===== src/rtl/riu_pkg.sv =====
// Shared types and constants for the RV32IM-subset decode stage.
package riu_pkg;

  typedef enum logic [3:0] {
    ALU_AND   = 4'b0000,
    ALU_OR    = 4'b0001,
    ALU_XOR   = 4'b0010,
    ALU_ADD   = 4'b0011,
    ALU_SUB   = 4'b0100,
    ALU_MUL   = 4'b0101,
    ALU_MULH  = 4'b0110,
    ALU_MULHU = 4'b0111,
    ALU_SLL   = 4'b1000,
    ALU_SRA   = 4'b1001,
    ALU_SRL   = 4'b1011,
    ALU_SLT   = 4'b1100,
    ALU_SLTU  = 4'b1101
  } alu_op_e;

  typedef enum logic [1:0] {
    SEL_SW  = 2'b00,
    SEL_IMM = 2'b01,
    SEL_ALU = 2'b10
  } regsel_e;

  localparam logic [6:0] OPC_OP     = 7'b0110011;
  localparam logic [6:0] OPC_OPIMM  = 7'b0010011;
  localparam logic [6:0] OPC_LUI    = 7'b0110111;
  localparam logic [6:0] OPC_SYSTEM = 7'b1110011;

  localparam logic [11:0] CSR_SW        = 12'hF00;
  localparam logic [11:0] CSR_GPIO_BASE = 12'hF02;
  localparam int          GPIO_MAX      = 8;

  typedef struct packed {
    logic                alusrc;
    logic                regwrite;
    regsel_e             regsel;
    alu_op_e             op;
    logic [4:0]          rd;
    logic [4:0]          rs1;
    logic [4:0]          rs2;
    logic [31:0]         imm;
    logic [GPIO_MAX-1:0] gpio_we;
    logic                illegal;
  } ctl_bundle_t;

  // Unsupported encodings still travel down the pipe, with every control quiet.
  function automatic ctl_bundle_t illegal_bundle();
    ctl_bundle_t b;
    b         = '0;
    b.illegal = 1'b1;
    return b;
  endfunction

endpackage


===== src/rtl/riu_decode_pipe_decoder.sv =====
// Combinational instruction decoder: raw word to control bundle plus multiply flag.
module riu_decoder
  import riu_pkg::*;
#(
  parameter int NUM_GPIO = 1
) (
  input  logic [31:0] instr,
  output ctl_bundle_t ctl,
  output logic        is_mul
);

  ctl_bundle_t ctl_s;
  logic        legal_s;
  logic        mul_s;
  logic [6:0]  opcode_s;
  logic [6:0]  funct7_s;
  logic [2:0]  funct3_s;
  logic [11:0] csr_addr_s;
  logic [11:0] gpio_k_s;

  assign opcode_s   = instr[6:0];
  assign funct7_s   = instr[31:25];
  assign funct3_s   = instr[14:12];
  assign csr_addr_s = instr[31:20];
  assign gpio_k_s   = csr_addr_s - CSR_GPIO_BASE;

  // Field decode; anything not explicitly recognised clears legal_s.
  always_comb begin
    ctl_s   = '0;
    legal_s = 1'b0;
    mul_s   = 1'b0;
    case (opcode_s)
      OPC_OP: begin
        ctl_s.regwrite = 1'b1;
        ctl_s.regsel   = SEL_ALU;
        ctl_s.rd       = instr[11:7];
        ctl_s.rs1      = instr[19:15];
        ctl_s.rs2      = instr[24:20];
        legal_s        = 1'b1;
        case ({funct7_s, funct3_s})
          {7'h00, 3'b000}: ctl_s.op = ALU_ADD;
          {7'h00, 3'b001}: ctl_s.op = ALU_SLL;
          {7'h00, 3'b010}: ctl_s.op = ALU_SLT;
          {7'h00, 3'b011}: ctl_s.op = ALU_SLTU;
          {7'h00, 3'b100}: ctl_s.op = ALU_XOR;
          {7'h00, 3'b101}: ctl_s.op = ALU_SRL;
          {7'h00, 3'b110}: ctl_s.op = ALU_OR;
          {7'h00, 3'b111}: ctl_s.op = ALU_AND;
          {7'h20, 3'b000}: ctl_s.op = ALU_SUB;
          {7'h20, 3'b101}: ctl_s.op = ALU_SRA;
          {7'h01, 3'b000}: begin ctl_s.op = ALU_MUL;   mul_s = 1'b1; end
          {7'h01, 3'b001}: begin ctl_s.op = ALU_MULH;  mul_s = 1'b1; end
          {7'h01, 3'b011}: begin ctl_s.op = ALU_MULHU; mul_s = 1'b1; end
          default:         legal_s = 1'b0;
        endcase
      end
      OPC_OPIMM: begin
        ctl_s.alusrc   = 1'b1;
        ctl_s.regwrite = 1'b1;
        ctl_s.regsel   = SEL_ALU;
        ctl_s.rd       = instr[11:7];
        ctl_s.rs1      = instr[19:15];
        ctl_s.imm      = {{20{instr[31]}}, instr[31:20]};
        legal_s        = 1'b1;
        case (funct3_s)
          3'b000: ctl_s.op = ALU_ADD;
          3'b111: ctl_s.op = ALU_AND;
          3'b110: ctl_s.op = ALU_OR;
          3'b100: ctl_s.op = ALU_XOR;
          3'b001: begin
            ctl_s.op  = ALU_SLL;
            ctl_s.imm = {27'd0, instr[24:20]};
            legal_s   = (funct7_s == 7'h00);
          end
          3'b101: begin
            ctl_s.imm = {27'd0, instr[24:20]};
            if (funct7_s == 7'h00) begin
              ctl_s.op = ALU_SRL;
            end else if (funct7_s == 7'h20) begin
              ctl_s.op = ALU_SRA;
            end else begin
              legal_s = 1'b0;
            end
          end
          default: legal_s = 1'b0;
        endcase
      end
      OPC_LUI: begin
        ctl_s.regwrite = 1'b1;
        ctl_s.regsel   = SEL_IMM;
        ctl_s.rd       = instr[11:7];
        ctl_s.imm      = {instr[31:12], 12'd0};
        legal_s        = 1'b1;
      end
      OPC_SYSTEM: begin
        ctl_s.rs1 = instr[19:15];
        if (funct3_s != 3'b001) begin
          legal_s = 1'b0;
        end else if (csr_addr_s == CSR_SW) begin
          ctl_s.regwrite = 1'b1;
          ctl_s.regsel   = SEL_SW;
          ctl_s.rd       = instr[11:7];
          legal_s        = 1'b1;
        end else if ((csr_addr_s >= CSR_GPIO_BASE) && (gpio_k_s < 12'(NUM_GPIO))) begin
          ctl_s.gpio_we = 8'd1 << gpio_k_s[2:0];
          legal_s       = 1'b1;
        end else begin
          legal_s = 1'b0;
        end
      end
      default: legal_s = 1'b0;
    endcase
  end

  assign ctl    = legal_s ? ctl_s : illegal_bundle();
  assign is_mul = legal_s && mul_s;

endmodule


===== src/rtl/riu_decode_pipe.sv =====
// Registered decode stage: valid/ready on both sides, multiply stall sequencing, flush.
module riu_decode_pipe
  import riu_pkg::*;
#(
  parameter int NUM_GPIO = 1,
  parameter int MUL_LAT  = 1
) (
  input  logic                clk,
  input  logic                rst_n,
  input  logic                instr_valid,
  output logic                instr_ready,
  input  logic [31:0]         instr,
  input  logic                flush,
  output logic                ctl_valid,
  input  logic                ctl_ready,
  output logic                alusrc,
  output logic                regwrite,
  output logic [1:0]          regsel,
  output logic [3:0]          op,
  output logic [4:0]          rd,
  output logic [4:0]          rs1,
  output logic [4:0]          rs2,
  output logic [31:0]         imm,
  output logic [NUM_GPIO-1:0] gpio_we,
  output logic                illegal,
  output logic                busy
);

  typedef enum logic {
    ST_IDLE     = 1'b0,
    ST_MUL_WAIT = 1'b1
  } state_e;

  localparam logic [3:0] MUL_CNT = 4'(MUL_LAT - 1);
  localparam logic       MUL_SEQ = (MUL_LAT > 1);

  state_e      state_r;
  logic [3:0]  cnt_r;
  logic        ctl_valid_r;
  ctl_bundle_t hold_r;
  ctl_bundle_t out_r;
  ctl_bundle_t dec_s;
  logic        is_mul_s;
  logic        in_xfer_s;
  logic        out_xfer_s;
  logic        gpio_unused_s;

  riu_decoder #(.NUM_GPIO(NUM_GPIO)) u_decoder (
    .instr  (instr),
    .ctl    (dec_s),
    .is_mul (is_mul_s)
  );

  assign instr_ready = !flush && (state_r == ST_IDLE) && (!ctl_valid_r || ctl_ready);
  assign in_xfer_s   = instr_valid && instr_ready;
  assign out_xfer_s  = ctl_valid_r && ctl_ready;

  // Stage FSM: output register, hidden multiply register and stall counter.
  always_ff @(posedge clk or negedge rst_n) begin
    if (!rst_n) begin
      state_r     <= ST_IDLE;
      cnt_r       <= 4'd0;
      ctl_valid_r <= 1'b0;
      hold_r      <= '0;
      out_r       <= '0;
    end else if (flush) begin
      state_r     <= ST_IDLE;
      cnt_r       <= 4'd0;
      ctl_valid_r <= 1'b0;
    end else begin
      case (state_r)
        ST_IDLE: begin
          if (in_xfer_s && is_mul_s && MUL_SEQ) begin
            // Accepting implies the output register is empty or draining now.
            hold_r      <= dec_s;
            cnt_r       <= MUL_CNT;
            state_r     <= ST_MUL_WAIT;
            ctl_valid_r <= 1'b0;
          end else if (in_xfer_s) begin
            out_r       <= dec_s;
            ctl_valid_r <= 1'b1;
          end else if (out_xfer_s) begin
            ctl_valid_r <= 1'b0;
          end
        end
        ST_MUL_WAIT: begin
          if (cnt_r == 4'd1) begin
            out_r       <= hold_r;
            ctl_valid_r <= 1'b1;
            state_r     <= ST_IDLE;
            cnt_r       <= 4'd0;
          end else begin
            cnt_r <= cnt_r - 4'd1;
            if (out_xfer_s) begin
              ctl_valid_r <= 1'b0;
            end
          end
        end
        default: begin
          state_r <= ST_IDLE;
          cnt_r   <= 4'd0;
        end
      endcase
    end
  end

  assign ctl_valid     = ctl_valid_r;
  assign busy          = (state_r == ST_MUL_WAIT);
  assign alusrc        = out_r.alusrc;
  assign regwrite      = out_r.regwrite;
  assign regsel        = out_r.regsel;
  assign op            = out_r.op;
  assign rd            = out_r.rd;
  assign rs1           = out_r.rs1;
  assign rs2           = out_r.rs2;
  assign imm           = out_r.imm;
  assign gpio_we       = out_r.gpio_we[NUM_GPIO-1:0];
  assign illegal       = out_r.illegal;
  assign gpio_unused_s = ^{out_r.gpio_we, hold_r.gpio_we};

endmodule


===== config.mk =====
export PLATFORM = asap7
export DESIGN_NAME = riu_decode_pipe
export DESIGN_NICKNAME = d
export VERILOG_FILES = /design/src/rtl/riu_pkg.sv /design/src/rtl/riu_decode_pipe_decoder.sv /design/src/rtl/riu_decode_pipe.sv
export SDC_FILE = /design/constraint.sdc
export NUM_CORES = 1
export LEC_CHECK = 0
export ABC_AREA = 1
export BUFFER_PORTS_ARGS = -buffer_cell BUFx4_ASAP7_75t_R
export CAP_MARGIN = 0
export CORE_ASPECT_RATIO = 0.5
export CORE_MARGIN = 1
export CORE_UTILIZATION = 45
export CORNER = WC
export DETAILED_ROUTE_END_ITERATION = 10
export PLACE_DENSITY = 0.68
export SETUP_SLACK_MARGIN = 15.0
export SLEW_MARGIN = 20
export SYNTH_ARGS = -nofsm -noshare
export SYNTH_HDL_FRONTEND = slang
export SYNTH_HIERARCHICAL = 1
export SYNTH_MINIMUM_KEEP_SIZE = 0
export SYNTH_SLANG_ARGS = --single-unit
export TNS_END_PERCENT = 30

===== constraint.sdc =====
# times in ps, capacitances in fF
create_clock -name clk -period 700 [get_ports clk]
set_clock_uncertainty 20 [all_clocks]
set_input_delay 140 -clock clk [delete_from_list [all_inputs] [get_ports clk]]
set_output_delay 140 -clock clk [all_outputs]
set_load 2 [all_outputs]

===== asap7_excerpts/config.mk =====
# Some lines of asap7/config.mk
# The design's config.mk overrides what is set with ?=.
export DONT_USE_CELLS          = *x1p*_ASAP7* *xp*_ASAP7*
export DONT_USE_CELLS          += SDF* ICG*
export PLACE_DENSITY ?= 0.60
export MIN_ROUTING_LAYER       ?= M2
export MIN_CLK_ROUTING_LAYER   ?= M4
export MAX_ROUTING_LAYER       ?= M7

===== asap7_excerpts/tech.lef =====
# Some lines of asap7/lef/asap7_tech_1x_201209.lef
LAYER M1
  TYPE ROUTING ;
  DIRECTION VERTICAL ;
  PITCH 0.036 ;
  WIDTH 0.018 ;
END M1
LAYER M2
  TYPE ROUTING ;
  DIRECTION HORIZONTAL ;
  WIDTH 0.018 ;
  PITCH 0.045 0.036 ;
END M2
LAYER M3
  TYPE ROUTING ;
  DIRECTION VERTICAL ;
  PITCH 0.036 ;
  WIDTH 0.018 ;
END M3
LAYER M4
  TYPE ROUTING ;
  DIRECTION HORIZONTAL ;
  PITCH 0.048 ;
  WIDTH 0.024 ;
END M4
LAYER M5
  TYPE ROUTING ;
  DIRECTION VERTICAL ;
  PITCH 0.048 ;
  WIDTH 0.024 ;
END M5
LAYER M6
  TYPE ROUTING ;
  DIRECTION HORIZONTAL ;
  PITCH 0.064 ;
  WIDTH 0.032 ;
END M6
LAYER M7
  TYPE ROUTING ;
  DIRECTION VERTICAL ;
  PITCH 0.064 ;
  WIDTH 0.032 ;
  TYPE ROUTING ;
  DIRECTION VERTICAL ;
END M7
# Some lines of asap7/lef/asap7sc7p5t_28_R_1x_220121a.lef
SITE asap7sc7p5t
  CLASS CORE ;
  SIZE 0.054 BY 0.270 ;
END asap7sc7p5t

===== asap7_excerpts/setRC.tcl =====
# Some lines of asap7/setRC.tcl
# Resistance in kohm and capacitance in fF, per um of wire. Final timing uses extracted values instead.
set_layer_rc -layer M2 -resistance 4.62311E-02 -capacitance 1.84542E-01
set_layer_rc -layer M3 -resistance 3.63251E-02 -capacitance 1.53955E-01
set_layer_rc -layer M4 -resistance 2.03083E-02 -capacitance 1.89434E-01
set_layer_rc -layer M5 -resistance 1.93005E-02 -capacitance 1.71593E-01
set_layer_rc -layer M6 -resistance 1.18619E-02 -capacitance 1.76146E-01
set_layer_rc -layer M7 -resistance 1.25311E-02 -capacitance 1.47030E-01
set_wire_rc -signal -resistance 3.23151E-02 -capacitance 1.73323E-01
set_wire_rc -clock -resistance 5.13971E-02 -capacitance 1.44549E-01

===== asap7_excerpts/cells.lib =====
/* Excerpt of the cell library that the flow read, with its values unchanged. It holds, for a
   selection of cell families, the type with the most instances after synthesis (run 1). It also
   covers part of the worst setup path after synthesis (run 1). Some of that path's arcs have their
   delay table, in full. Units and nominal conditions, the same in each file, are given once. Other
   cells, attributes and tables are omitted. */
/* asap7/lib/NLDM/asap7sc7p5t_INVBUF_RVT_SS_nldm_220122.lib.gz */
library (asap7sc7p5t_INVBUF_RVT_SS_nldm_211120) {
  delay_model : table_lookup;
  capacitive_load_unit (1,ff);
  leakage_power_unit : "1pW";
  time_unit : "1ps";
  voltage_unit : "1V";
  nom_temperature : 100;
  nom_voltage : 0.63;
  operating_conditions (PVT_0P63V_100C) {
    process : 1;
    temperature : 100;
    voltage : 0.63;
  }
  cell (INVx1_ASAP7_75t_R) {
    area : 0.04374;
    leakage_power () {
      value : 707.158;
    }
    pin (Y) {
      direction : output;
      function : "!A";
    }
    pin (A) {
      direction : input;
      capacitance : 0.578766;
      rise_capacitance : 0.578766;
      fall_capacitance : 0.578112;
    }
  }
}
/* asap7/lib/NLDM/asap7sc7p5t_OA_RVT_SS_nldm_211120.lib.gz */
library (asap7sc7p5t_OA_RVT_SS_nldm_211120) {
  lu_table_template (delay_template_7x7_x1) {
    variable_1 : input_net_transition;
    variable_2 : total_output_net_capacitance;
  }
  cell (OAI21x1_ASAP7_75t_R) {
    area : 0.11664;
    leakage_power () {
      value : 1909.21;
    }
    pin (Y) {
      direction : output;
      function : "(!A1 * !A2) + (!B)";
      timing () {
        related_pin : "A2";
        timing_sense : negative_unate;
        timing_type : combinational;
        cell_rise (delay_template_7x7_x1) {
          index_1 ("5, 10, 20, 40, 80, 160, 320");
          index_2 ("0.72, 1.44, 2.88, 5.76, 11.52, 23.04, 46.08");
          values ( \
            "15.0176, 19.6374, 28.8024, 47.0691, 83.5024, 156.346, 302.021", \
            "16.3733, 20.9956, 30.1969, 48.4706, 84.9119, 157.78, 303.42", \
            "18.913, 23.5581, 32.7193, 51.0865, 87.5827, 160.341, 305.983", \
            "23.016, 28.2691, 37.8724, 56.1437, 92.663, 165.4, 311.097", \
            "28.5238, 35.1494, 46.5346, 66.335, 102.907, 175.657, 321.127", \
            "35.9965, 44.2445, 58.6975, 82.664, 122.738, 195.824, 341.827", \
            "45.8572, 56.72, 75.1071, 105.351, 154.094, 237.068, 381.341" \
          );
        }
      }
    }
    pin (A1) {
      direction : input;
      capacitance : 1.02824;
      rise_capacitance : 1.02824;
      fall_capacitance : 1.01848;
    }
    pin (A2) {
      direction : input;
      capacitance : 0.874367;
      rise_capacitance : 0.874367;
      fall_capacitance : 0.872499;
    }
    pin (B) {
      direction : input;
      capacitance : 1.16756;
      rise_capacitance : 1.16664;
      fall_capacitance : 1.16756;
    }
  }
}
/* asap7/lib/NLDM/asap7sc7p5t_SEQ_RVT_SS_nldm_220123.lib */
library (asap7sc7p5t_SEQ_RVT_SS_nldm_220123) {
  cell (DFFASRHQNx1_ASAP7_75t_R) {
    area : 0.37908;
    leakage_power () {
      value : 4004.39;
    }
    pin (QN) {
      direction : output;
      function : "IQN";
    }
    pin (CLK) {
      direction : input;
      capacitance : 0.433982;
      rise_capacitance : 0.433982;
      fall_capacitance : 0.433396;
    }
    pin (D) {
      direction : input;
      capacitance : 0.527811;
      rise_capacitance : 0.527811;
      fall_capacitance : 0.521693;
    }
    pin (RESETN) {
      direction : input;
      capacitance : 0.704025;
      rise_capacitance : 0.704025;
      fall_capacitance : 0.701066;
    }
    pin (SETN) {
      direction : input;
      capacitance : 1.02641;
      rise_capacitance : 1.02641;
      fall_capacitance : 1.0259;
    }
    ff (IQN,IQNN) {
      clear : "!SETN";
      clocked_on : "CLK";
      next_state : "!D";
      preset : "!RESETN";
    }
  }
}
/* asap7/lib/NLDM/asap7sc7p5t_SIMPLE_RVT_SS_nldm_211120.lib.gz */
library (asap7sc7p5t_SIMPLE_RVT_SS_nldm_211120) {
  lu_table_template (delay_template_7x7_x1) {
    variable_1 : input_net_transition;
    variable_2 : total_output_net_capacitance;
  }
  cell (AND2x2_ASAP7_75t_R) {
    area : 0.08748;
    leakage_power () {
      value : 2258.46;
    }
    pin (Y) {
      direction : output;
      function : "(A * B)";
      timing () {
        related_pin : "B";
        timing_sense : positive_unate;
        timing_type : combinational;
        cell_rise (delay_template_7x7_x1) {
          index_1 ("5, 10, 20, 40, 80, 160, 320");
          index_2 ("1.44, 2.88, 5.76, 11.52, 23.04, 46.08, 92.16");
          values ( \
            "27.9971, 33.6814, 43.6938, 62.556, 99.6417, 173.513, 321.044", \
            "29.6422, 35.3243, 45.3045, 64.2141, 101.282, 175.126, 322.664", \
            "32.8624, 38.5289, 48.544, 67.4141, 104.511, 178.392, 325.949", \
            "39.1545, 44.7979, 54.791, 73.6516, 110.788, 184.788, 332.309", \
            "48.3686, 54.1786, 64.3634, 83.3068, 120.4, 194.307, 341.884", \
            "61.0362, 67.081, 77.093, 96.362, 133.583, 207.427, 354.98", \
            "77.367, 84.0879, 94.6544, 113.627, 150.68, 225.064, 372.528" \
          );
        }
      }
    }
    pin (A) {
      direction : input;
      capacitance : 0.447496;
      rise_capacitance : 0.447496;
      fall_capacitance : 0.437154;
    }
    pin (B) {
      direction : input;
      capacitance : 0.490388;
      rise_capacitance : 0.489888;
      fall_capacitance : 0.490388;
    }
  }
  cell (NAND2x2_ASAP7_75t_R) {
    area : 0.1458;
    pin (Y) {
      direction : output;
      function : "(!A) + (!B)";
      timing () {
        related_pin : "B";
        timing_sense : negative_unate;
        timing_type : combinational;
        cell_rise (delay_template_7x7_x1) {
          index_1 ("5, 10, 20, 40, 80, 160, 320");
          index_2 ("1.44, 2.88, 5.76, 11.52, 23.04, 46.08, 92.16");
          values ( \
            "12.5531, 17.464, 26.9056, 45.491, 82.4488, 156.264, 303.832", \
            "14.2328, 19.1879, 28.5666, 47.2106, 84.1938, 158.037, 305.62", \
            "17.7064, 22.496, 32.0957, 50.7864, 87.796, 161.614, 309.143", \
            "23.2688, 29.5775, 39.4848, 58.0699, 95.0399, 168.9, 316.62", \
            "31.0298, 39.5017, 52.8463, 73.075, 109.878, 183.916, 331.318", \
            "41.5587, 53.3511, 71.7059, 99.4374, 140.659, 214.052, 361.348", \
            "56.8336, 72.1431, 97.1598, 135.037, 192.07, 276.073, 422.826" \
          );
        }
      }
    }
    pin (A) {
      direction : input;
      capacitance : 1.79122;
      rise_capacitance : 1.79122;
      fall_capacitance : 1.73033;
    }
    pin (B) {
      direction : input;
      capacitance : 1.91095;
      rise_capacitance : 1.91095;
      fall_capacitance : 1.90864;
    }
  }
}

# The excerpt's cells in the synthesized netlist (run 1)
[synth_cell_usage]
columns = ["cell_type", "n", "area_um2"]
rows = [
  ["INVx1", 86, 3.762],
  ["AND2x2", 71, 6.211],
  ["OAI21x1", 67, 7.815],
  ["DFFASRHQNx1", 63, 23.882],
  ["NAND2x2", 34, 4.957],
  ["other types (29)", 297, 35.488],
  ["all cells", 618, 82.115],
]

# Worst setup path after synthesis (run 1), arc by arc
# OpenSTA, ideal clock, no wires.
[synth_path_start]
path_kind = "input to register"
port_arrival_ps = 140.0
[synth_arcs]
columns = ["cell_type", "arc", "edges", "input_slew_ps", "load_fF", "cell_delay_ps"]
rows = [
  ["BUFx12f", "A->Y", "fall->fall", 0.0, 7.28, 22.8],
  ["INVx4", "A->Y", "fall->rise", 14.1, 3.52, 13.6],
  ["AND3x2", "A->Y", "rise->rise", 16.6, 3.44, 51.2],
  ["NAND3x1", "B->Y", "rise->fall", 36.7, 2.39, 27.5],
  ["OAI21x1", "A2->Y", "fall->rise", 41.0, 2.45, 35.2],
  ["NOR2x2", "B->Y", "rise->fall", 49.7, 2.40, 26.3],
  ["NAND2x2", "B->Y", "fall->rise", 25.4, 2.80, 24.1],
  ["NOR2x2", "B->Y", "rise->fall", 35.3, 3.13, 25.1],
  ["BUFx12f", "A->Y", "fall->fall", 34.3, 17.81, 40.7],
  ["NOR2x2", "B->Y", "fall->rise", 23.8, 0.49, 14.1],
  ["AND2x2", "B->Y", "rise->rise", 15.2, 1.17, 30.3],
  ["OAI21x1", "B->Y", "rise->fall", 17.1, 1.73, 19.9],
  ["NAND2x2", "A->Y", "fall->rise", 32.9, 0.53, 21.2],
]
[synth_capture]
arrival_time_ps = 492.0
t_required_ps = 644.0
slack_ps = 151.9

==> flow_metrics.tcl, run 1 <==
set metrics [dict create \
    tritoncts "done" \
    area_enclosed_by_the_die_boundary_sq_um 242 \
    report.final.hold_viol_count 0 \
    clock_insertion_delay_at_the_later_pin_of_the_skew_report_ps 90 \
    drt_wl_total_um 1630 \
    timing_worst_slew_pin_value_ps 258 \
    syn_avg_cell_area_sq_um 0.134 \
    top_level_ports 97 \
    path_class "input pin to flop" \
    synth_warnings 33 \
    worst-endpoint-arrival_ps 582 \
    status "completed" \
    power_leakage_uw 1.25 \
    startpoint_type "input pin" \
    critPathCaptureType "flop" \
    fraction_of_final_layout_cells_with_drive_strength_greater_than_1_pct 38.4 \
    setup-violations-final 0 \
    postCtsResizedCells 0 \
    post_drt_wl_per_cell_um 1.97 \
    floorplan.initialDensity_pct 46.7 \
    post_cts_hold_buffer_count 0 \
    timing.critical_path.fanout_max 11 \
    cts_max_path_buffers 2 \
    nets 791 \
    totalNegativeSetupSlack_ps 0 \
    cts.clk_slew.worst_paths_ps 35 \
    fin_crit_ps 544 \
    cts_post_setup_buffers_inserted 0 \
    num_antenna_cells 0 \
    ant_nets 0 \
    total_power_uw 145 \
    fillCellCount 983 \
    area_delta_synth_final_pct 16.7 \
    grt_start_max_net_pins 64 \
    io_buffer_count 96 \
    max_freq_mhz 1840 \
    grt_setup_unrepaired "no" \
    required_ps 738 \
    worst_hold_path_type "input pin to asynchronous set/reset pin" \
    vdd_drop_max_mv 0.771 \
    first_global_vias 5142 \
    cts.sinks 63 \
    synth_area_sq_um 81.5 \
    post_layout_nonfiller_instances 826 \
    multi_input_logic_area_sq_um 48.4 \
    cpMaxStageDelayCell "NOR2x2_ASAP7_75t_R" \
    dr_total_vias 5544 \
    placed_instances 809 \
    crit_path_max_incr_delay_ps 81 \
    power.density_cell_area_mw_per_mm2 1520 \
    route.detailed.drc 0 \
    die_w_um 21.0 \
    cts_made_buffers 9 \
    detailedPlacementHpwl_um 1240 \
    core_box_area_sq_um 174 \
    share_of_the_clock_period_used_by_the_worst_path_pct 77.8 \
    gp_congestion 0.600 \
    clock-root-buffer "BUFx4_ASAP7_75t_R" \
    utilization_pct 54.5 \
    rows 34 \
    detail_route.first_pass.iterations 4 \
    grt_remaining_overflow 0 \
    hold-worst-slack_ps 33.6 \
    final_slew_viol_count 0 \
    detailedRoute.firstIterationViolations 157 \
    vias_per_cell 6.71 \
    vert_die_dim_um 11.5 \
    cap_viol_max_count 0 \
    global_routing_usage_summed_across_all_routing_layers_pct 8.44 \
    cell_by_cell_listing_of_the_critical_path "BUFx4 > INVx1 > NOR2x1 > NAND2x1 > INVx1 > AND2x2 > INVx2 > AOI21x1 > NOR2x2 > NOR2x1 > AND2x2 > OAI21x1 > NAND2x1" \
    slew_headroom_pct 19.2 \
    layout.area.seq_sq_um 23.9 \
    cts.htree.levels 3 \
    grt_pass1_wl_um 2610 \
    synth_cells 610 \
]
==> placed cells by master, fill, tap and decap left out, drive strengths merged, types with 3 or more instances in the layout <==
| cell type | count |
|---|---|
| AND2 | 71 |
| AND3 | 15 |
| AO21 | 29 |
| AOI21 | 5 |
| BUF | 125 |
| DFFASRHQN | 63 |
| INV | 98 |
| NAND2 | 92 |
| NAND3 | 65 |
| NOR2 | 45 |
| NOR3 | 5 |
| OA21 | 7 |
| OAI21 | 67 |
| OR3 | 3 |
| TIEHI | 63 |
==> metal layers <==
| metal | global-route usage [%] | vias to the layer above | wire [um] | share of wire [%] |
|---|---|---|---|---|
| M1 | - | 2114 | - | - |
| M2 | 20.6 | 3062 | 653 | 40 |
| M3 | 15.4 | 294 | 754 | 46 |
| M4 | 2.81 | 74 | 152 | 9.3 |
| M5 | 2.64 | 0 | 68 | 4.2 |
| M6 | 0 | 0 | 0 | 0 |
| M7 | 0 | - | 0 | 0 |
==> metrics by stage <==
step | setup slack, ps | cell area (sq um)
2_1_floorplan | 152 | 84.2
3_3_place_gp | 71.9 | 92.7
3_5_place_dp | 62.6 | 92.7
4_1_cts | 162 | 94.6
5_1_grt | 145 | 95.2
6_report | 156 | 95.2
==> layout make-up <==
type | count | share of cell area [%]
Tap cell | 68 | 2.08
Tie cell | 63 | 2.90
Multi-Input combinational cell | 409 | 50.8
Sequential cell | 63 | 25.1
Clock inverter | 1 | 0.0919
Inverter | 97 | 4.76
Timing Repair Buffer | 111 | 12.4
Clock buffer | 14 | 1.87
==> state kept, by name (all words and copies together), names as in the netlist <==
signal     flops
imm           32
rd             5
rs1            5
rs2            5
cnt_r          4
op             4
regsel         2
alusrc         1
busy           1
ctl_valid      1
gpio_we        1
illegal        1
regwrite       1
==> worst paths after layout <==
kind / start / to / slack [ps] / depth (start not counted)
max: instr[4] / rs2[0] / 156 / 13
min: rst_n / rd[1] / 34 / 1
max reg2reg: busy / imm[24] / 205 / 5
min reg2reg: cnt_r[3] / cnt_r[3] / 82 / 2
max in group asynchronous: rst_n / imm[21] / 490 / 3
min in group clk: flush / cnt_r[3] / 80 / 4
==> report_power, final <==
| group | internal (uW) | switching, uW |
|---|---|---|
| registers | 46.4 | 0.202 |
| logic | 9.55 | 18.8 |
| clock network | 37.4 | 31.2 |
==> critical path, delay by kind of cell <==
kind            cells  cell delay, ps
compound gates      2              61
buf+inv             4              89
simple gates        7             282
No activity file was read; power rests on OpenSTA's default activity.
==> inputs of run 2 (changes only) <==
--- a/config.mk
+++ b/config.mk
@@ -5,7 +5,7 @@
 export SDC_FILE = /design/constraint.sdc
 export NUM_CORES = 1
 export LEC_CHECK = 0
-export ABC_AREA = 1
+export ABC_AREA = 0
 export BUFFER_PORTS_ARGS = -buffer_cell BUFx4_ASAP7_75t_R
 export CAP_MARGIN = 0
 export CORE_ASPECT_RATIO = 0.5
@@ -13,7 +13,7 @@
 export CORE_UTILIZATION = 45
 export CORNER = WC
 export DETAILED_ROUTE_END_ITERATION = 10
-export PLACE_DENSITY = 0.68
+export PLACE_DENSITY = 0.72
 export SETUP_SLACK_MARGIN = 15.0
 export SLEW_MARGIN = 20
 export SYNTH_ARGS = -nofsm -noshare
==> constraint.sdc (replaced) <==
# times in ps, capacitances in fF
create_clock -name clk -period 480 [get_ports clk]
set_clock_uncertainty 20 [all_clocks]
set_input_delay 96 -clock clk [delete_from_list [all_inputs] [get_ports clk]]
set_output_delay 96 -clock clk [all_outputs]
set_load 2 [all_outputs]
==> run 2 against run 1 <==
Against the previous run:
- core utilization increased by 3.7 points
- cell count decreased by 9.6%
- clock power increased by 40%
- non-clock buffer count increased by 47
- synthesized cell count decreased by 17%
- sequential power increased by 46%
- critical endpoint is now rd[3]
- largest power group unchanged
==> flow_metrics.tcl, run 2 <==
set metrics [dict create \
    share_of_the_clock_period_used_by_the_worst_path_pct 97.5 \
    fraction_of_final_layout_cells_with_drive_strength_greater_than_1_pct 47.3 \
    total_power_uw 202 \
    maxUsedRoutingLayer "M5" \
    rows 30 \
    top_level_ports 97 \
    worst_hold_path_type "input pin to flop" \
    die_w_um 18.7 \
    synth_warnings 33 \
    cp_bufs_invs 1 \
    max_freq_mhz 2140 \
    area_delta_synth_final_pct 24.9 \
    route.layer.m2.wl_um 533 \
    power.share.clock_pct 47.5 \
    crit_path_max_incr_delay_ps 82 \
    first_global_vias 4694 \
    drt_wl_total_um 1450 \
    cts.htree.levels 3 \
    place_area_sq_um 75.8 \
    startpoint_type "input pin" \
    finish.instance_area_sq_um 78.7 \
    floorplan.initialDensity_pct 46.6 \
    power_leakage_uw 1.20 \
    cell_by_cell_listing_of_the_critical_path "BUFx4 > OR5x1 > OR5x1 > OAI21x1 > OA21x2 > OA211x2 > AND2x4 > AO21x2" \
    required_ps 519 \
    timing_worst_slew_pin_value_ps 205 \
    syn_avg_cell_area_sq_um 0.125 \
    setup-violations-final 0 \
    global_routing_usage_summed_across_all_routing_layers_pct 9.20 \
    vias_per_cell 6.92 \
    dr_wl_m3_um 668 \
    power.density_cell_area_mw_per_mm2 2570 \
    cts.sinks 63 \
    grt_remaining_overflow 0 \
    p_sw_uw 67.2 \
    final_common_cell "BUFx4_ASAP7_75t_R" \
    post_drt_wl_per_cell_um 1.94 \
    cts_made_buffers 9 \
    ant_nets 0 \
    synth_cells 505 \
    comb_power_share_pct 18.8 \
    report.final.hold_viol_count 0 \
    clock_insertion_delay_at_the_later_pin_of_the_skew_report_ps 91 \
    hold-worst-slack_ps 5.57 \
    detail_route.first_pass.iterations 3 \
    cts_max_path_buffers 2 \
    final_slew_viol_count 0 \
    cap_viol_max_count 0 \
    tritoncts "done" \
    path_class "input pin to flop" \
    largest_register_ff_count 32 \
    area_enclosed_by_the_die_boundary_sq_um 194 \
    io_buffer_count 96 \
    sequentialPowerShare_pct 33.7 \
    status "completed" \
    worst-endpoint-arrival_ps 507 \
    grt_setup_unrepaired "yes" \
    grt_start_max_net_pins 64 \
    cpMaxStageDelayCell "OR5x1_ASAP7_75t_R" \
    core_box_area_sq_um 135 \
    detailedRoute.firstIterationViolations 116 \
    utilization_pct 58.2 \
    detailedPlacementHpwl_um 1000 \
    dr_total_vias 5171 \
    cts.clk_slew.worst_paths_ps 31 \
    min_delay_path_depth 2 \
    ff2ff_path_depth 5 \
    fin_crit_ps 468 \
    power_switching_share_pct 33.2 \
    critical_path.top_delay_family "simple AND/OR/NAND/NOR gates" \
    synth_area_sq_um 63.0 \
    num_antenna_cells 0 \
    clock-root-buffer "BUFx4_ASAP7_75t_R" \
    critPathCaptureType "flop" \
    slew_headroom_pct 36.0 \
    critical-path-top-cell-by-count "OR5x1_ASAP7_75t_R" \
    gp_congestion 0.554 \
    vert_die_dim_um 10.4 \
    wl_m4_um 181 \
    timing.critical_path.fanout_max 10 \
    most-common-layout-cells "BUFx4_ASAP7_75t_R (105), INVx1_ASAP7_75t_R (75), AND2x2_ASAP7_75t_R (75)" \
    vdd_drop_max_mv 1.24 \
    cell_internal_pwr_uw 134 \
    route.detailed.drc 0 \
    number_of_stages_on_the_worst_setup_path 8 \
    nets 719 \
    grt_pass1_wl_um 2290 \
]
-- run 2: changes by cell type in the layout (fill, tap and decap cells not counted), moves of 17 or more --
cell,delta
AO21x2_ASAP7_75t_R,+21
BUFx2_ASAP7_75t_R,+48
NOR2x2_ASAP7_75t_R,-17
OAI21x1_ASAP7_75t_R,-65
AO21x1_ASAP7_75t_R,+32
NAND2x1_ASAP7_75t_R,-53
OA211x2_ASAP7_75t_R,+20
NOR2x1_ASAP7_75t_R,-17
NAND3x1_ASAP7_75t_R,-51
NAND2x2_ASAP7_75t_R,-33
AND3x1_ASAP7_75t_R,+49
-- run 2: worst paths after layout --
check,end,slack (ps),from
setup / recovery,rd[3],12,instr[27]
hold / removal,cnt_r[0],6,flush
setup reg to reg,imm[0],30,busy
hold reg to reg,imm[29],99,imm[29]
max in group asynchronous,rs1[4],303,rst_n
min in group asynchronous,op[2],8,rst_n
-- run 2: cell type report --
cell class	instances	area [sq um]
inverters	78	3.51
fillers	736	56.5
tie cells	63	2.76
repair buffers	158	15.3
flip-flops and latches	63	23.9
clock inverters	3	0.277
clock buffers	13	1.57
well taps	60	1.75
multi-input cells	309	29.6
-- run 2: routing by layer --
metal	up-vias	global-route usage, %
M1	1949	-
M2	2741	22.7
M3	402	16.6
M4	79	2.69
M5	0	3.33
M6	0	0
M7	-	0
-- run 2: through the flow --
stage / setup slack (ps) / cells / TNS, ps
after global routing: 11.0 / 747 / 0
after floorplan: -51.8 / 566 / -809
final: 12.0 / 747 / 0
after global placement: -86.4 / 725 / -2285
after detailed placement: -91.5 / 725 / -2394
after CTS: 10.2 / 742 / 0
-- run 2: timing repair --
action,CTS,global route
hold buffers,0,1
setup buffers,0,2
endpoints found under the setup margin,17,15
pin swaps,1,1
cloned,1,0
endpoints found under the hold margin,0,13
gates resized for setup,0,0
-- run 2: power groups by stage --
| stage | Clock, uW | Sequential (uW) | Combinational (uW) |
|---|---|---|---|
| after floorplan | 0 | 70.1 | 20.5 |
| after global placement | 0 | 70.1 | 36.2 |
| after detailed placement | 0 | 70.1 | 36.4 |
| after CTS | 97.3 | 68.1 | 36.4 |
| after global routing | 101 | 68.1 | 39.9 |
| final | 96.2 | 68.1 | 38.1 |
==> inputs of run 3 (changes only) <==
--- a/config.mk
+++ b/config.mk
@@ -14,6 +14,7 @@
 export CORNER = WC
 export DETAILED_ROUTE_END_ITERATION = 10
 export PLACE_DENSITY = 0.72
+export REMOVE_ABC_BUFFERS = 1
 export SETUP_SLACK_MARGIN = 15.0
 export SLEW_MARGIN = 20
 export SYNTH_ARGS = -nofsm -noshare
==> run 3 against run 2 <==
Against the previous run:
- core utilization decreased by 0.64 points
- largest cell class unchanged
- via count decreased by 2.1%
- combinational power decreased by 4%
- die area did not move
==> flow_metrics.tcl, run 3 (synthesis gave the netlist of run 2 again) <==
set metrics [dict create \
    final_common_cell "BUFx4_ASAP7_75t_R" \
    fillCellCount 740 \
    timing_worst_slew_pin_value_ps 243 \
    timing.rr.start "busy" \
    nets 719 \
    share_of_the_clock_period_used_by_the_worst_path_pct 96.0 \
    startpoint_type "input pin" \
    clock_insertion_delay_at_the_later_pin_of_the_skew_report_ps 91 \
    post_drt_wl_per_cell_um 1.86 \
    num_antenna_cells 0 \
    utilization_pct 57.6 \
    die_w_um 18.7 \
    grt_setup_unrepaired "yes" \
    cts_made_buffers 9 \
    fin_crit_ps 461 \
    tritoncts "done" \
    postCtsResizedCells 0 \
    max_freq_mhz 2170 \
    setup-violations-final 0 \
    worst-endpoint-arrival_ps 502 \
    comb_power_share_pct 18.1 \
    clock-root-buffer "BUFx4_ASAP7_75t_R" \
    grt_start_max_net_pins 64 \
    most-common-layout-cells "BUFx4_ASAP7_75t_R (105), AND2x2_ASAP7_75t_R (77), INVx1_ASAP7_75t_R (75)" \
    slew_headroom_pct 24.1 \
    io_buffer_count 96 \
    first_global_vias 4622 \
    power.share.clock_pct 48.0 \
    totalNegativeSetupSlack_ps 0 \
    timing.critical_path.fanout_max 18 \
    fraction_of_final_layout_cells_with_drive_strength_greater_than_1_pct 47.3 \
    power_switching_share_pct 33.4 \
    grt_remaining_overflow 0 \
    multi_input_logic_area_sq_um 29.5 \
    sequentialPowerShare_pct 33.9 \
    largest_register_ff_count 32 \
    global_routing_usage_summed_across_all_routing_layers_pct 8.78 \
    hold-worst-slack_ps 25.8 \
    rows 30 \
    detailedRoute.firstIterationViolations 121 \
    cts.clk_slew.worst_paths_ps 35 \
    final_slew_viol_count 0 \
    top_level_ports 97 \
    area_delta_synth_final_pct 23.6 \
    status "completed" \
    worst_hold_path_startpoint "flush" \
    power.density_cell_area_mw_per_mm2 2580 \
    report.final.hold_viol_count 0 \
    cts.sinks 63 \
    cts_max_path_buffers 2 \
    gp_congestion 0.544 \
    area_enclosed_by_the_die_boundary_sq_um 194 \
    vert_die_dim_um 10.4 \
    required_ps 521 \
    critPathCaptureType "flop" \
    detail_route.first_pass.iterations 4 \
    core_box_area_sq_um 135 \
    layout.area.seq_sq_um 23.9 \
    route.detailed.drc 0 \
    cell_internal_pwr_uw 133 \
    floorplan.initialDensity_pct 46.6 \
    p_sw_uw 67.2 \
    dr_total_vias 5064 \
    detailedPlacementHpwl_um 986 \
    drt_wl_total_um 1390 \
    path_class "input pin to flop" \
    ant_nets 0 \
    vias_per_cell 6.78 \
    cap_viol_max_count 0 \
    worst_setup_path_startpoint "instr[25]" \
    worst_hold_path_type "input pin to flop" \
    grt_pass1_wl_um 2200 \
    vdd_drop_max_mv 1.22 \
    power_leakage_uw 1.17 \
    cts.htree.levels 3 \
]
-- run 3: worst paths after layout --
path	endpoint	slack (ps)	cells after the start
max in group asynchronous	imm[4]	340	1
worst min-delay path	cnt_r[0]	26	3
worst min register to register	imm[19]	99	3
worst max register to register	regsel[1]	34	6
min in group asynchronous	imm[12]	26	1
worst max-delay path	rs1[1]	19	9
-- run 3: what timing repair did --
| action | CTS | global route |
|---|---|---|
| pin swaps | 1 | 1 |
| hold buffers | 0 | 1 |
| setup buffers | 1 | 2 |
| cloned | 1 | 0 |
| setup endpoints to repair | 16 | 17 |
| endpoints found under the hold margin | 0 | 1 |
-- run 3: stage by stage --
step / total power [uW] / instance area, sq um / worst slack [ps] / std cells
final: 201 / 77.8 / 19.0 / 747
after global routing: 208 / 77.8 / 8.62 / 747
after CTS: 203 / 77.6 / 15.6 / 744
after detailed placement: 106 / 75.6 / -90.0 / 726
after global placement: 106 / 75.6 / -88.0 / 726
after floorplan: 85.5 / 59.6 / -394 / 512
-- run 3: per-layer routing --
metal / global-route usage [%] / vias to the layer above / wire length (um)
M2: 20.6 / 2700 / 523
M6: 0 / 0 / 0
M7: 0 / - / 0
M5: 2.99 / 0 / 67
M4: 2.26 / 83 / 127
M1: - / 1949 / -
M3: 17.2 / 332 / 668
-- run 3: power by group through the flow --
| stage | Clock, uW | Sequential (uW) | Combinational [uW] |
|---|---|---|---|
| global placement | 0 | 70.1 | 36.1 |
| global route | 101 | 68.1 | 38.4 |
| floorplan | 0 | 70.1 | 15.3 |
| finish | 96.6 | 68.1 | 36.5 |
| CTS | 98.3 | 68.1 | 36.3 |
| detailed placement | 0 | 70.2 | 36.1 |
-- run 3: layout make-up --
cell class	count	area share [%]
Clock buffer	13	2.02
Clock inverter	3	0.356
Inverter	78	4.51
Multi-Input combinational cell	309	37.9
Sequential cell	63	30.7
Tap cell	60	2.25
Tie cell	63	3.54
Timing Repair Buffer	158	18.7
-- run 3: worst max-delay path: stages --
cell	delay, ps
BUFx4_ASAP7_75t_R	36
BUFx2_ASAP7_75t_R	38
INVx1_ASAP7_75t_R	29
AND4x1_ASAP7_75t_R	49
AND5x1_ASAP7_75t_R	66
OR3x2_ASAP7_75t_R	66
OA211x2_ASAP7_75t_R	57
AND2x2_ASAP7_75t_R	29
AO21x2_ASAP7_75t_R	30
